### src/rtl/switch_debouncer_pkg.sv
// Shared sizing helpers for the switch debouncer slice.
package switch_debouncer_pkg;

  localparam int EVENT_COUNT_W = 8;

  function automatic int count_max(input int clk_hz, input int debounce_ms);
    return clk_hz / 1000 * debounce_ms;
  endfunction

  // A counter needs at least one bit even when COUNT_MAX is tiny.
  function automatic int cnt_width(input int cmax);
    int w;
    w = $clog2(cmax);
    return (w < 1) ? 1 : w;
  endfunction

endpackage

### src/rtl/switch_debouncer_channel.sv
// One switch bit: two-flop synchroniser, saturating stability counter,
// stable level register and one-cycle rise/fall strobes.
module debounce_channel
  import switch_debouncer_pkg::*;
#(
  parameter int COUNT_MAX = 4,
  parameter int CNT_W     = cnt_width(COUNT_MAX)
) (
  input  logic clk,
  input  logic rst,
  input  logic raw,
  output logic stable,
  output logic rise,
  output logic fall
);

  localparam logic [CNT_W-1:0] CNT_LAST = CNT_W'(COUNT_MAX - 1);

  logic             s1_reg;
  logic             s2_reg;
  logic             stable_reg;
  logic             rise_reg;
  logic             fall_reg;
  logic [CNT_W-1:0] cnt_reg;

  always_ff @(posedge clk or posedge rst) begin
    if (rst) begin
      s1_reg     <= 1'b0;
      s2_reg     <= 1'b0;
      stable_reg <= 1'b0;
      rise_reg   <= 1'b0;
      fall_reg   <= 1'b0;
      cnt_reg    <= '0;
    end else begin
      s1_reg   <= raw;
      s2_reg   <= s1_reg;
      rise_reg <= 1'b0;
      fall_reg <= 1'b0;
      // Any agreement restarts qualification; only COUNT_MAX straight
      // disagreeing samples move the stable level.
      if (s2_reg == stable_reg) begin
        cnt_reg <= '0;
      end else if (cnt_reg == CNT_LAST) begin
        stable_reg <= s2_reg;
        cnt_reg    <= '0;
        rise_reg   <= s2_reg;
        fall_reg   <= ~s2_reg;
      end else begin
        cnt_reg <= cnt_reg + 1'b1;
      end
    end
  end

  assign stable = stable_reg;
  assign rise   = rise_reg;
  assign fall   = fall_reg;

endmodule

### src/rtl/switch_debouncer.sv
// Debounces WIDTH raw slide switches for the display stage.
// Define SWITCH_DEBOUNCER_EVENT_COUNT_EN to add the EVENT_COUNT output.
module switch_debouncer
  import switch_debouncer_pkg::*;
#(
  parameter int WIDTH       = 6,
  parameter int CLK_HZ      = 50000000,
  parameter int DEBOUNCE_MS = 10
) (
  input  logic             CLOCK_50,
  input  logic             RESET,
  input  logic [0:WIDTH-1] SW_RAW,
  output logic [0:WIDTH-1] SW,
  output logic [0:WIDTH-1] SW_RISE,
  output logic [0:WIDTH-1] SW_FALL
`ifdef SWITCH_DEBOUNCER_EVENT_COUNT_EN
  ,
  output logic [EVENT_COUNT_W-1:0] EVENT_COUNT
`endif
);

  localparam int COUNT_MAX = count_max(CLK_HZ, DEBOUNCE_MS);
  localparam int CNT_W     = cnt_width(COUNT_MAX);

  if (COUNT_MAX < 2) begin : g_bad_count_max
    $error("switch_debouncer: COUNT_MAX must be at least 2");
  end

  for (genvar gi = 0; gi < WIDTH; gi++) begin : g_ch
    debounce_channel #(
      .COUNT_MAX(COUNT_MAX),
      .CNT_W    (CNT_W)
    ) u_ch (
      .clk   (CLOCK_50),
      .rst   (RESET),
      .raw   (SW_RAW[gi]),
      .stable(SW[gi]),
      .rise  (SW_RISE[gi]),
      .fall  (SW_FALL[gi])
    );
  end

`ifdef SWITCH_DEBOUNCER_EVENT_COUNT_EN
  logic [EVENT_COUNT_W-1:0] event_count_reg;
  logic [EVENT_COUNT_W-1:0] event_count_next;

  // Accumulator wraps modulo 2**EVENT_COUNT_W by construction.
  always_comb begin
    event_count_next = event_count_reg;
    for (int i = 0; i < WIDTH; i++) begin
      event_count_next = event_count_next + EVENT_COUNT_W'(SW_RISE[i] | SW_FALL[i]);
    end
  end

  always_ff @(posedge CLOCK_50 or posedge RESET) begin
    if (RESET) event_count_reg <= '0;
    else       event_count_reg <= event_count_next;
  end

  assign EVENT_COUNT = event_count_reg;
`endif

endmodule

### config.mk
export PLATFORM = ihp-sg13g2
export DESIGN_NAME = switch_debouncer
export DESIGN_NICKNAME = d
export VERILOG_FILES = /design/src/rtl/switch_debouncer_pkg.sv /design/src/rtl/switch_debouncer_channel.sv /design/src/rtl/switch_debouncer.sv
export SDC_FILE = /design/constraint.sdc
export NUM_CORES = 1
export LEC_CHECK = 0
export BUFFER_PORTS_ARGS = -buffer_cell sg13g2_buf_1
export CAP_MARGIN = 15
export CORE_MARGIN = 35
export CORE_UTILIZATION = 55
export DETAILED_ROUTE_END_ITERATION = 7
export PLACE_DENSITY = 0.75
export RECOVER_POWER = 25
export REMOVE_ABC_BUFFERS = 1
export SETUP_SLACK_MARGIN = 0.02
export SKIP_CTS_REPAIR_TIMING = 1
export SLEW_MARGIN = 20
export SYNTH_ARGS = -nofsm -noshare
export SYNTH_HDL_FRONTEND = slang
export SYNTH_SLANG_ARGS = --single-unit
export TNS_END_PERCENT = 50
### constraint.sdc
create_clock -name CLOCK_50 -period 4.6 [get_ports CLOCK_50]
set_clock_uncertainty 0.2 [all_clocks]
set_input_delay 0.23 -clock CLOCK_50 [delete_from_list [all_inputs] [get_ports CLOCK_50]]
set_output_delay 0.23 -clock CLOCK_50 [all_outputs]
set_load 0.005 [all_outputs]
==> flow_metrics.py, run 1 <==
metrics = {
    "yosys": {
        "synth_compound_area_frac": 0.00450,
        "synth_flop_cell": "dfrbpq_1",
        "ys_seq_area_frac": 0.583,
        "synthesis.area_um2": 12100,
        "synthSimpleGateAreaFrac": 0.223,
        "yosysWarningCount": 1,
        "synth.mux.area_fraction": 0,
        "synth.most_common_cell": "dfrbpq_1",
        "synth.area.top_cells": "dfrbpq_1 (58%), xnor2_1 (8.0%), nor2_1 (7.1%)",
        "syn_inst": 659,
        "synth_comb_area_leader": "simple AND/OR/NAND/NOR gates",
        "synth_cell_types": 24,
        "synthTopCellsByCount": "dfrbpq_1 (144), nor2_1 (118), xnor2_1 (67), xor2_1 (47), buf_1 (41)",
        "syn_avg_cell_area_um2": 18.4,
        "ys_ff_latch": 144,
        "synth_top_area_share": 0.583,
        "yosysTopAreaCell": "dfrbpq_1",
        "synthXorXnorAreaFrac": 0.137,
    },
    "clocking": {
        "clock_path_buffers": 3,
        "htree_levels": 5,
        "cts_sinks": 144,
        "insertion_delay_ns": 0.37,
        "cts_tree": "done",
        "path_clk_slew_ns": 0.02,
        "cts_made_buffers": 49,
        "clock-root-buffer": "buf_8",
    },
    "sta": {
        "final_hold_viol_count": 3,
        "drv_fanout": 1,
        "slew_headroom": 0.834,
        "tns_ns": 0,
        "fin_crit_sh": 0.423,
        "clock.fmax_ghz": 0.513,
        "fin_crit_ns": 1.95,
        "worst_slew_pin_slew_ns": 0.415,
        "rsz0062_at_grt": "false",
        "holdWs_ns": -0.00664,
        "finalSetupViolCount": 0,
        "drv_slew": 0,
    },
    "routing": {
        "drc_errors": 0,
        "vias": 4411,
        "viasPerCell": 6.01,
        "drt_iter0_markers": 151,
        "wl_per_cell_um": 22.7,
        "first_pass_iters": 4,
        "drtAntennaViolNets": 0,
        "drt-total-wl_um": 16700,
    },
    "floorplanning": {
        "die_x_um": 218,
        "core_area_um2": 21300,
        "rows": 38,
        "initial_utilization": 0.568,
        "pin_count": 26,
        "tap_cells": 0,
        "dieArea_um2": 47700,
        "die-height_um": 218,
    },
    "cells_and_area": {
        "insertedDiodeCount": 0,
        "drive_gt1_frac": 0.0777,
        "largest_register_ffs": 114,
        "syn_to_final_growth_pct": 14.1,
        "nets": 728,
    },
    "global_routing": {
        "globalRoutemetal3Util": 0.0677,
        "metal2_usage": 0.127,
        "grt_max_degree": 17,
        "antenna_found_initial": 0,
        "top_usage_layer": "Metal2",
        "overflow": 0,
        "grt_usage": 0.0471,
        "grt.metal4_usage": 0,
        "grt_pass1_vias": 4448,
        "grt_pass1_wl_um": 27400,
    },
    "job": {
        "cap_violations": 0,
    },
    "run_status": {
        "status": "finished, violations left",
        "violations": "negative hold slack, max-fanout violations",
    },
    "critical_path": {
        "crit_type": "input port to async pin",
        "worstSetupEndpointType": "async pin",
        "cp_max_fo": 8,
        "critPathLaunchType": "input port",
        "worstPathArrival_ns": 1.93,
        "crit_required_ns": 4.58,
    },
    "power_and_ir_drop": {
        "ir_drop_uv": 4120,
        "power_density_nw_per_um2": 235,
        "power_leakage_uw": 0.561,
        "power_uw": 3250,
    },
    "placement": {
        "numPortBuffers": 25,
        "hpwl_um": 11600,
        "gpl.final_weighted_congestion": 0.472,
    },
    "min_path": {
        "min_path_type": "flop to flop",
    },
}
[report_power, final]
group | internal, µW | switching [µW]
Clock | 1040 | 437
Sequential | 1710 | 10.4
Combinational | 17.6 | 31.7
[worst paths after layout]
check                      slack (ns)  cells after the start               startpoint                       to
min                            -0.007                      0      g_ch[2].u_ch.s1_reg      g_ch[2].u_ch.s2_reg
max reg2reg                      2.90                      5  g_ch[4].u_ch.cnt_reg[0]  g_ch[4].u_ch.cnt_reg[8]
min in group asynchronous        0.31                      3                    RESET        g_ch[4].u_ch.fall
min reg2reg                    -0.007                      0      g_ch[2].u_ch.s1_reg      g_ch[2].u_ch.s2_reg
max                              2.65                      9                    RESET  g_ch[2].u_ch.cnt_reg[2]
max in group CLOCK_50            2.90                      5  g_ch[4].u_ch.cnt_reg[0]  g_ch[4].u_ch.cnt_reg[8]
[routing by layer]
| metal | routed length [µm] | vias to the layer above |
|---|---|---|
| Metal1 | - | 2386 |
| Metal2 | 9830 | 1976 |
| Metal3 | 6580 | 49 |
| Metal4 | 259 | 0 |
| Metal5 | 0 | - |
[layout by cell type (no fill, tap or decap)]
| cell type | instances |
|---|---|
| and2_1 | 11 |
| and3_1 | 7 |
| and4_1 | 10 |
| buf_1 | 56 |
| buf_16 | 16 |
| buf_8 | 33 |
| dfrbpq_1 | 144 |
| dlygate4sd3_1 | 10 |
| inv_1 | 50 |
| nand2_1 | 38 |
| nand2b_1 | 10 |
| nand3_1 | 26 |
| nand3b_1 | 1 |
| nand4_1 | 28 |
| nor2_1 | 118 |
| nor2_2 | 5 |
| nor2b_1 | 3 |
| nor3_1 | 24 |
| nor4_1 | 19 |
| nor4_2 | 3 |
| o21ai_1 | 6 |
| or2_1 | 2 |
| xnor2_1 | 67 |
| xor2_1 | 47 |
[critical path: stages]
cell and delay, ns:
dlygate4sd3_1 0.37, buf_1 0.07, inv_1 0.09, buf_1 0.15
buf_1 0.16, buf_1 0.20, buf_1 0.21, buf_1 0.21
buf_1 0.24
[stage by stage]
| step | hold WS, ns | utilization | cells | cell area (µm²) | setup WS (ns) |
|---|---|---|---|---|---|
| floorplan | -0.0164 | - | 603 | 11600 | 1.51 |
| global placement | -0.0151 | 0.566 | 659 | 12100 | 2.71 |
| detailed placement | -0.0152 | 0.566 | 659 | 12100 | 2.65 |
| CTS | -0.274 | 0.641 | 724 | 13600 | 2.88 |
| global route | 0.00141 | 0.648 | 734 | 13800 | 2.51 |
| finish | -0.00664 | 0.648 | 734 | 13800 | 2.65 |
[area by class of cell]
cell class              count  area, µm²
fillers                   983       7500
flip-flops and latches    144       7050
multi-input cells         425       4410
clock buffers              49       1500
repair buffers             66        570
inverters                  34        185
clock inverters            16       87.1
[cell families after synthesis]
group,Yosys count
AND/OR/NAND/NOR,305
flip-flops,144
XOR/XNOR,114
buffers and inverters,90
AO/OA/AOI/OAI,6
Note: power is estimated with default switching activity, not from simulation.
==> run 2, diff against run 1 <==
--- a/config.mk
+++ b/config.mk
@@ -5,12 +5,13 @@
 export SDC_FILE = /design/constraint.sdc
 export NUM_CORES = 1
 export LEC_CHECK = 0
+export ABC_AREA = 1
 export BUFFER_PORTS_ARGS = -buffer_cell sg13g2_buf_1
 export CAP_MARGIN = 15
 export CORE_MARGIN = 35
 export CORE_UTILIZATION = 55
 export DETAILED_ROUTE_END_ITERATION = 7
-export PLACE_DENSITY = 0.75
+export PLACE_DENSITY = 0.76
 export RECOVER_POWER = 25
 export REMOVE_ABC_BUFFERS = 1
 export SETUP_SLACK_MARGIN = 0.02
==> constraint.sdc (replaced) <==
create_clock -name CLOCK_50 -period 1.87 [get_ports CLOCK_50]
set_clock_uncertainty 0.2 [all_clocks]
set_input_delay 0.0935 -clock CLOCK_50 [delete_from_list [all_inputs] [get_ports CLOCK_50]]
set_output_delay 0.0935 -clock CLOCK_50 [all_outputs]
set_load 0.005 [all_outputs]
==> flow_metrics.py, run 2 <==
metrics = {
    "routing": {
        "first_pass_iters": 5,
        "wl_metal4_um": 780,
        "wl_metal2_um": 11400,
        "wl_per_cell_um": 21.9,
        "vias": 5161,
        "viasPerCell": 5.88,
        "drt_iter0_markers": 341,
        "drc_errors": 0,
        "drtAntennaViolNets": 0,
        "dr_wl_metal3_um": 7030,
        "drt-total-wl_um": 19200,
    },
    "critical_path": {
        "critPathLaunchType": "flop",
        "path_depth": 20,
        "max_stage_delay_ns": 0.19,
        "r2r_cells": 20,
        "cp_max_fo": 2,
        "r2r_end": "g_ch[0].u_ch.cnt_reg[1]",
        "crit_start": "g_ch[0].u_ch.cnt_reg[1]",
        "critPathTopFamily": "buffers and inverters",
        "slowest_stage": "dfrbpq_2",
        "crit_buf_inv": 18,
        "path_cells": "nand2_2 -> buf_1 -> buf_1 -> buf_1 -> buf_1 -> buf_1 -> buf_1 -> buf_1 -> buf_1 -> buf_1 -> buf_1 -> buf_1 -> buf_1 -> buf_1 -> buf_1 -> buf_1 -> buf_1 -> buf_1 -> inv_2 -> nor3_1",
        "crit_path_frequent_cell": "buf_1",
        "r2r_setup_slack_ns": -0.02,
        "worstSetupEndpointType": "flop",
        "crit_required_ns": 1.90,
        "worstPathArrival_ns": 1.92,
        "r2r-start": "g_ch[0].u_ch.cnt_reg[1]",
        "crit_type": "flop to flop",
    },
    "cells_and_area": {
        "largest_register_ffs": 114,
        "drive_gt1_frac": 0.162,
        "fin_area_um2": 14400,
        "final_cell_mix": "buf_1 (137), nor2_1 (134), dfrbpq_1 (134)",
        "seq_area_um2": 7070,
        "multiInputGateArea_um2": 3880,
        "insertedDiodeCount": 0,
        "fillers": 841,
        "final_common_cell": "buf_1",
        "nets": 872,
        "syn_to_final_growth_pct": 24.4,
    },
    "clocking": {
        "insertion_delay_ns": 0.37,
        "cts_made_buffers": 49,
        "clock_path_buffers": 3,
        "cts_sinks": 144,
        "htree_levels": 5,
        "cts_tree": "done",
        "path_clk_slew_ns": 0.03,
        "clock-root-buffer": "buf_8",
    },
    "sta": {
        "rsz0062_at_grt": "true",
        "drv_slew": 0,
        "slew_headroom": 0.851,
        "clock.fmax_ghz": 0.529,
        "fin_crit_sh": 1.01,
        "tns_ns": -0.0557,
        "worst_slew_pin_slew_ns": 0.373,
        "fin_crit_ns": 1.89,
        "final_hold_viol_count": 4,
        "finalSetupViolCount": 5,
        "holdWs_ns": -0.00859,
        "drv_fanout": 1,
        "worst_slack_ns": -0.0186,
    },
    "job": {
        "cap_violations": 0,
    },
    "placement": {
        "place_area_um2": 11900,
        "gpl.final_weighted_congestion": 0.482,
        "hpwl_um": 12500,
        "numPortBuffers": 25,
    },
    "min_path": {
        "hold_start": "g_ch[4].u_ch.s1_reg",
        "hold-path-endpoint": "g_ch[4].u_ch.s2_reg",
        "min_path_cells": 0,
        "min_path_type": "flop to flop",
    },
    "run_status": {
        "violations": "negative hold slack, max-fanout violations, negative setup slack",
        "status": "finished, violations left",
    },
    "power_and_ir_drop": {
        "ir_drop_uv": 8430,
        "power_uw": 8020,
        "power_leakage_uw": 0.472,
        "power_density_nw_per_um2": 558,
    },
    "yosys": {
        "synth_cell_types": 25,
        "yosysTopAreaCell": "dfrbpq_1",
        "ys_seq_area_frac": 0.611,
        "ys_ff_latch": 144,
        "synthSimpleGateAreaFrac": 0.306,
        "syn_inst": 685,
        "synthesis.area_um2": 11600,
        "synthTopCellsByCount": "dfrbpq_1 (144), nor2_1 (142), nor3_1 (111), inv_1 (98), nand2_1 (37)",
        "synth.most_common_cell": "dfrbpq_1",
        "synth_top_area_share": 0.611,
        "synth_compound_area_frac": 0.00707,
        "synth_flop_cell": "dfrbpq_1",
        "synthXorXnorAreaFrac": 0.0113,
        "syn_avg_cell_area_um2": 16.9,
        "synth_comb_area_leader": "simple AND/OR/NAND/NOR gates",
        "synth.mux.area_fraction": 0,
        "synth.area.top_cells": "dfrbpq_1 (61%), nor2_1 (8.9%), nor3_1 (8.7%)",
        "yosysWarningCount": 1,
    },
    "global_routing": {
        "grt_max_degree": 17,
        "antenna_found_initial": 0,
        "overflow": 0,
        "grt_pass1_wl_um": 28800,
        "grt_usage": 0.0520,
        "grt_pass1_vias": 4775,
    },
    "floorplanning": {
        "pin_count": 26,
        "initial_utilization": 0.572,
        "dieArea_um2": 46200,
        "tap_cells": 0,
        "die-height_um": 215,
        "core_area_um2": 20200,
        "die_x_um": 215,
        "rows": 37,
    },
}
[run 2: cell count changes after synthesis, moves of 13 or more]
| cell | delta |
|---|---|
| nor3_1 | +87 |
| xnor2_1 | -59 |
| xor2_1 | -46 |
| nand3_1 | -15 |
| inv_1 | +64 |
| nor3_2 | +13 |
| buf_1 | -13 |
| nor2_1 | +24 |
| nand4_1 | -15 |
[run 2: worst register-to-register path: stages (launching register included)]
cell,delay [ns]
dfrbpq_2,0.19
nand2_2,0.04
buf_1,0.06
buf_1,0.06
buf_1,0.06
buf_1,0.07
buf_1,0.08
buf_1,0.06
buf_1,0.06
buf_1,0.06
buf_1,0.07
buf_1,0.08
buf_1,0.09
buf_1,0.08
buf_1,0.08
buf_1,0.09
buf_1,0.07
buf_1,0.06
buf_1,0.07
inv_2,0.03
nor3_1,0.10
[run 2: power by group]
part	switching, µW	internal [µW]
Combinational	90.2	55.4
Clock	1090	2560
Sequential	15.7	4210
Total	1200	6820
[run 2: layout make-up]
cell class                 count  area share
sequential                   144       0.492
multi-input combinational    414       0.270
clock buffer                  49       0.105
timing repair buffer         156      0.0888
inverter                      99      0.0388
clock inverter                16     0.00606
[run 2: routing by layer]
metal	track usage	share of wire	up-vias
Metal1	-	-	2686
Metal2	0.143	0.59	2349
Metal3	0.0718	0.37	126
Metal5	0	0	-
Metal4	0.00104	0.041	0
[run 2: cells by family after synthesis]
logic type | after synthesis
AO/OA/AOI/OAI | 9
AND/OR/NAND/NOR | 396
XOR/XNOR | 9
flip-flops | 144
buffers and inverters | 127
[run 2: worst max path at each step]
stage | end | slack, ns
final | g_ch[0].u_ch.cnt_reg[1] | -0.02
after floorplan | g_ch[0].u_ch.cnt_reg[0] | -1.09
after CTS | g_ch[2].u_ch.cnt_reg[18] | -0.06
after global placement | g_ch[1].u_ch.cnt_reg[18] | 0.08
after global routing | g_ch[0].u_ch.cnt_reg[2] | -0.16
after detailed placement | g_ch[2].u_ch.cnt_reg[18] | -0.05
[run 2: per-stage QoR]
step,std cells,util,setup WS (ns)
floorplan,657,-,-1.09
global placement,735,0.590,0.0781
detailed placement,735,0.590,-0.0491
CTS,800,0.669,-0.0555
global route,878,0.711,-0.165
finish,878,0.711,-0.0186
==> run 3, diff against run 2 <==
--- a/config.mk
+++ b/config.mk
@@ -8,6 +8,7 @@
 export ABC_AREA = 1
 export BUFFER_PORTS_ARGS = -buffer_cell sg13g2_buf_1
 export CAP_MARGIN = 15
+export CORE_ASPECT_RATIO = 1.1
 export CORE_MARGIN = 35
 export CORE_UTILIZATION = 55
 export DETAILED_ROUTE_END_ITERATION = 7
==> flow_metrics.py, run 3 (synthesis gave the netlist of run 2 again) <==
metrics = {
    "placement": {
        "numPortBuffers": 25,
        "hpwl_um": 12000,
        "dp.cells": 730,
        "gpl.final_weighted_congestion": 0.492,
    },
    "cells_and_area": {
        "final_common_cell": "dfrbpq_1",
        "final_cell_mix": "dfrbpq_1 (141), nor2_1 (140), buf_1 (114)",
        "syn_to_final_growth_pct": 22.3,
        "multiInputGateArea_um2": 3820,
        "seq_area_um2": 7060,
        "nets": 848,
        "insertedDiodeCount": 0,
        "fin_cells": 854,
        "fillers": 876,
        "drive_gt1_frac": 0.139,
        "largest_register_ffs": 114,
    },
    "global_routing": {
        "grt_pass1_vias": 4775,
        "overflow": 0,
        "grt_usage": 0.0508,
        "grt_pass1_wl_um": 28400,
        "grt_max_degree": 17,
        "antenna_found_initial": 0,
    },
    "routing": {
        "drtAntennaViolNets": 0,
        "drt-total-wl_um": 18000,
        "drc_errors": 0,
        "dr_wl_metal3_um": 7090,
        "wl_per_cell_um": 21.1,
        "wl_metal2_um": 10600,
        "first_pass_iters": 4,
        "drt_iter0_markers": 271,
        "wl_metal4_um": 382,
        "vias": 4960,
        "topRoutingLayerUsed": "Metal4",
        "viasPerCell": 5.81,
    },
    "clocking": {
        "cts_tree": "done",
        "htree_levels": 5,
        "clock-root-buffer": "buf_8",
        "insertion_delay_ns": 0.37,
        "clock_path_buffers": 3,
        "path_clk_slew_ns": 0.03,
        "cts_sinks": 144,
        "cts_made_buffers": 49,
    },
    "min_path": {
        "min_path_type": "flop to flop",
        "hold_start": "g_ch[5].u_ch.s1_reg",
    },
    "critical_path": {
        "crit_type": "flop to flop",
        "critPathLaunchType": "flop",
        "path_cells": "nand2_2 -> nor2b_1 -> nand2_2 -> nor2_2 -> nand2_2 -> nor2b_2 -> nand2_2 -> nor3_2 -> nand4_1 -> nor3_2 -> buf_1 -> nand2_2 -> nor2b_2 -> nor2_1 -> nor2_1",
        "r2r-start": "g_ch[1].u_ch.cnt_reg[0]",
        "worstSetupEndpointType": "flop",
        "slowest_stage": "dfrbpq_2",
        "crit_required_ns": 1.91,
        "cp_max_fo": 3,
        "max_stage_delay_ns": 0.19,
        "worstPathArrival_ns": 1.93,
        "crit_start": "g_ch[1].u_ch.cnt_reg[0]",
        "crit_path_frequent_cell": "nand2_2",
    },
    "sta": {
        "slew_headroom": 0.889,
        "fin_crit_sh": 1.01,
        "clock.fmax_ghz": 0.528,
        "rsz0062_at_grt": "true",
        "drv_fanout": 1,
        "fin_crit_ns": 1.89,
        "worst_slack_ns": -0.0237,
        "drv_slew": 0,
        "finalSetupViolCount": 1,
        "worst_slew_pin_slew_ns": 0.278,
        "final_hold_viol_count": 3,
        "holdWs_ns": -0.00810,
    },
    "floorplanning": {
        "pin_count": 26,
        "die-height_um": 222,
        "initial_utilization": 0.569,
        "die_x_um": 208,
        "tap_cells": 0,
        "rows": 39,
        "core_area_um2": 20300,
        "dieArea_um2": 46200,
    },
    "power_and_ir_drop": {
        "power_leakage_uw": 0.488,
        "power_density_nw_per_um2": 566,
        "power_uw": 7990,
        "ir_drop_uv": 6980,
    },
    "run_status": {
        "status": "finished, violations left",
        "violations": "negative hold slack, max-fanout violations, negative setup slack",
    },
    "job": {
        "cap_violations": 0,
    },
}
-- run 3: cell types whose count changed in the layout (fill, tap and decap cells not counted), moves of 3 or more --
cell / change
nand2_1: +3
dfrbpq_1: +7
nor2_2: -6
nand2_2: -3
nor2_1: +6
dfrbpq_2: -7
buf_1: -23
-- run 3: metal layers --
layer,vias to the layer above,global-route usage
Metal1,2635,-
Metal2,2236,0.133
Metal3,89,0.0761
Metal4,0,0
Metal5,-,0
-- run 3: final cells by class --
class / instances / area share
inverters: 99 / 0.0392
clock buffers: 49 / 0.106
multi-input cells: 414 / 0.271
repair buffers: 132 / 0.0778
clock inverters: 16 / 0.00617
flip-flops and latches: 144 / 0.500
-- run 3: critical path, delay by kind of cell (launching register included) --
family | cells | cell delay [ns]
simple gates | 14 | 1.25
flops | 1 | 0.19
buf+inv | 1 | 0.12
-- run 3: stage by stage --
step | hold WS [ns] | cell area (µm²) | utilization | worst slack [ns] | setup TNS [ns]
final | -0.00810 | 14100 | 0.696 | -0.0237 | -0.0237
after global routing | -0.00520 | 14100 | 0.696 | -0.160 | -1.74
after CTS | -0.407 | 13500 | 0.664 | -0.0980 | -0.249
after detailed placement | -0.0204 | 11900 | 0.586 | -0.0103 | -0.0103
after global placement | -0.0223 | 11900 | 0.586 | 0.0797 | 0
after floorplan | -0.0743 | 11300 | - | -1.09 | -156.58
-- run 3: path summary, 6_finish.rpt --
kind / to / slack [ns] / depth (start not counted)
max: g_ch[1].u_ch.cnt_reg[17] / -0.02 / 15
min: g_ch[5].u_ch.s2_reg / -0.008 / 0
max reg2reg: g_ch[1].u_ch.cnt_reg[17] / -0.02 / 15
min reg2reg: g_ch[5].u_ch.s2_reg / -0.008 / 0
max in group asynchronous: g_ch[3].u_ch.cnt_reg[12] / 0.48 / 6
min in group asynchronous: g_ch[0].u_ch.cnt_reg[10] / 0.25 / 3
-- run 3: power by group --
part	internal, µW	switching, µW
logic	48.0	84.0
clock network	2560	1080
registers	4210	16.2
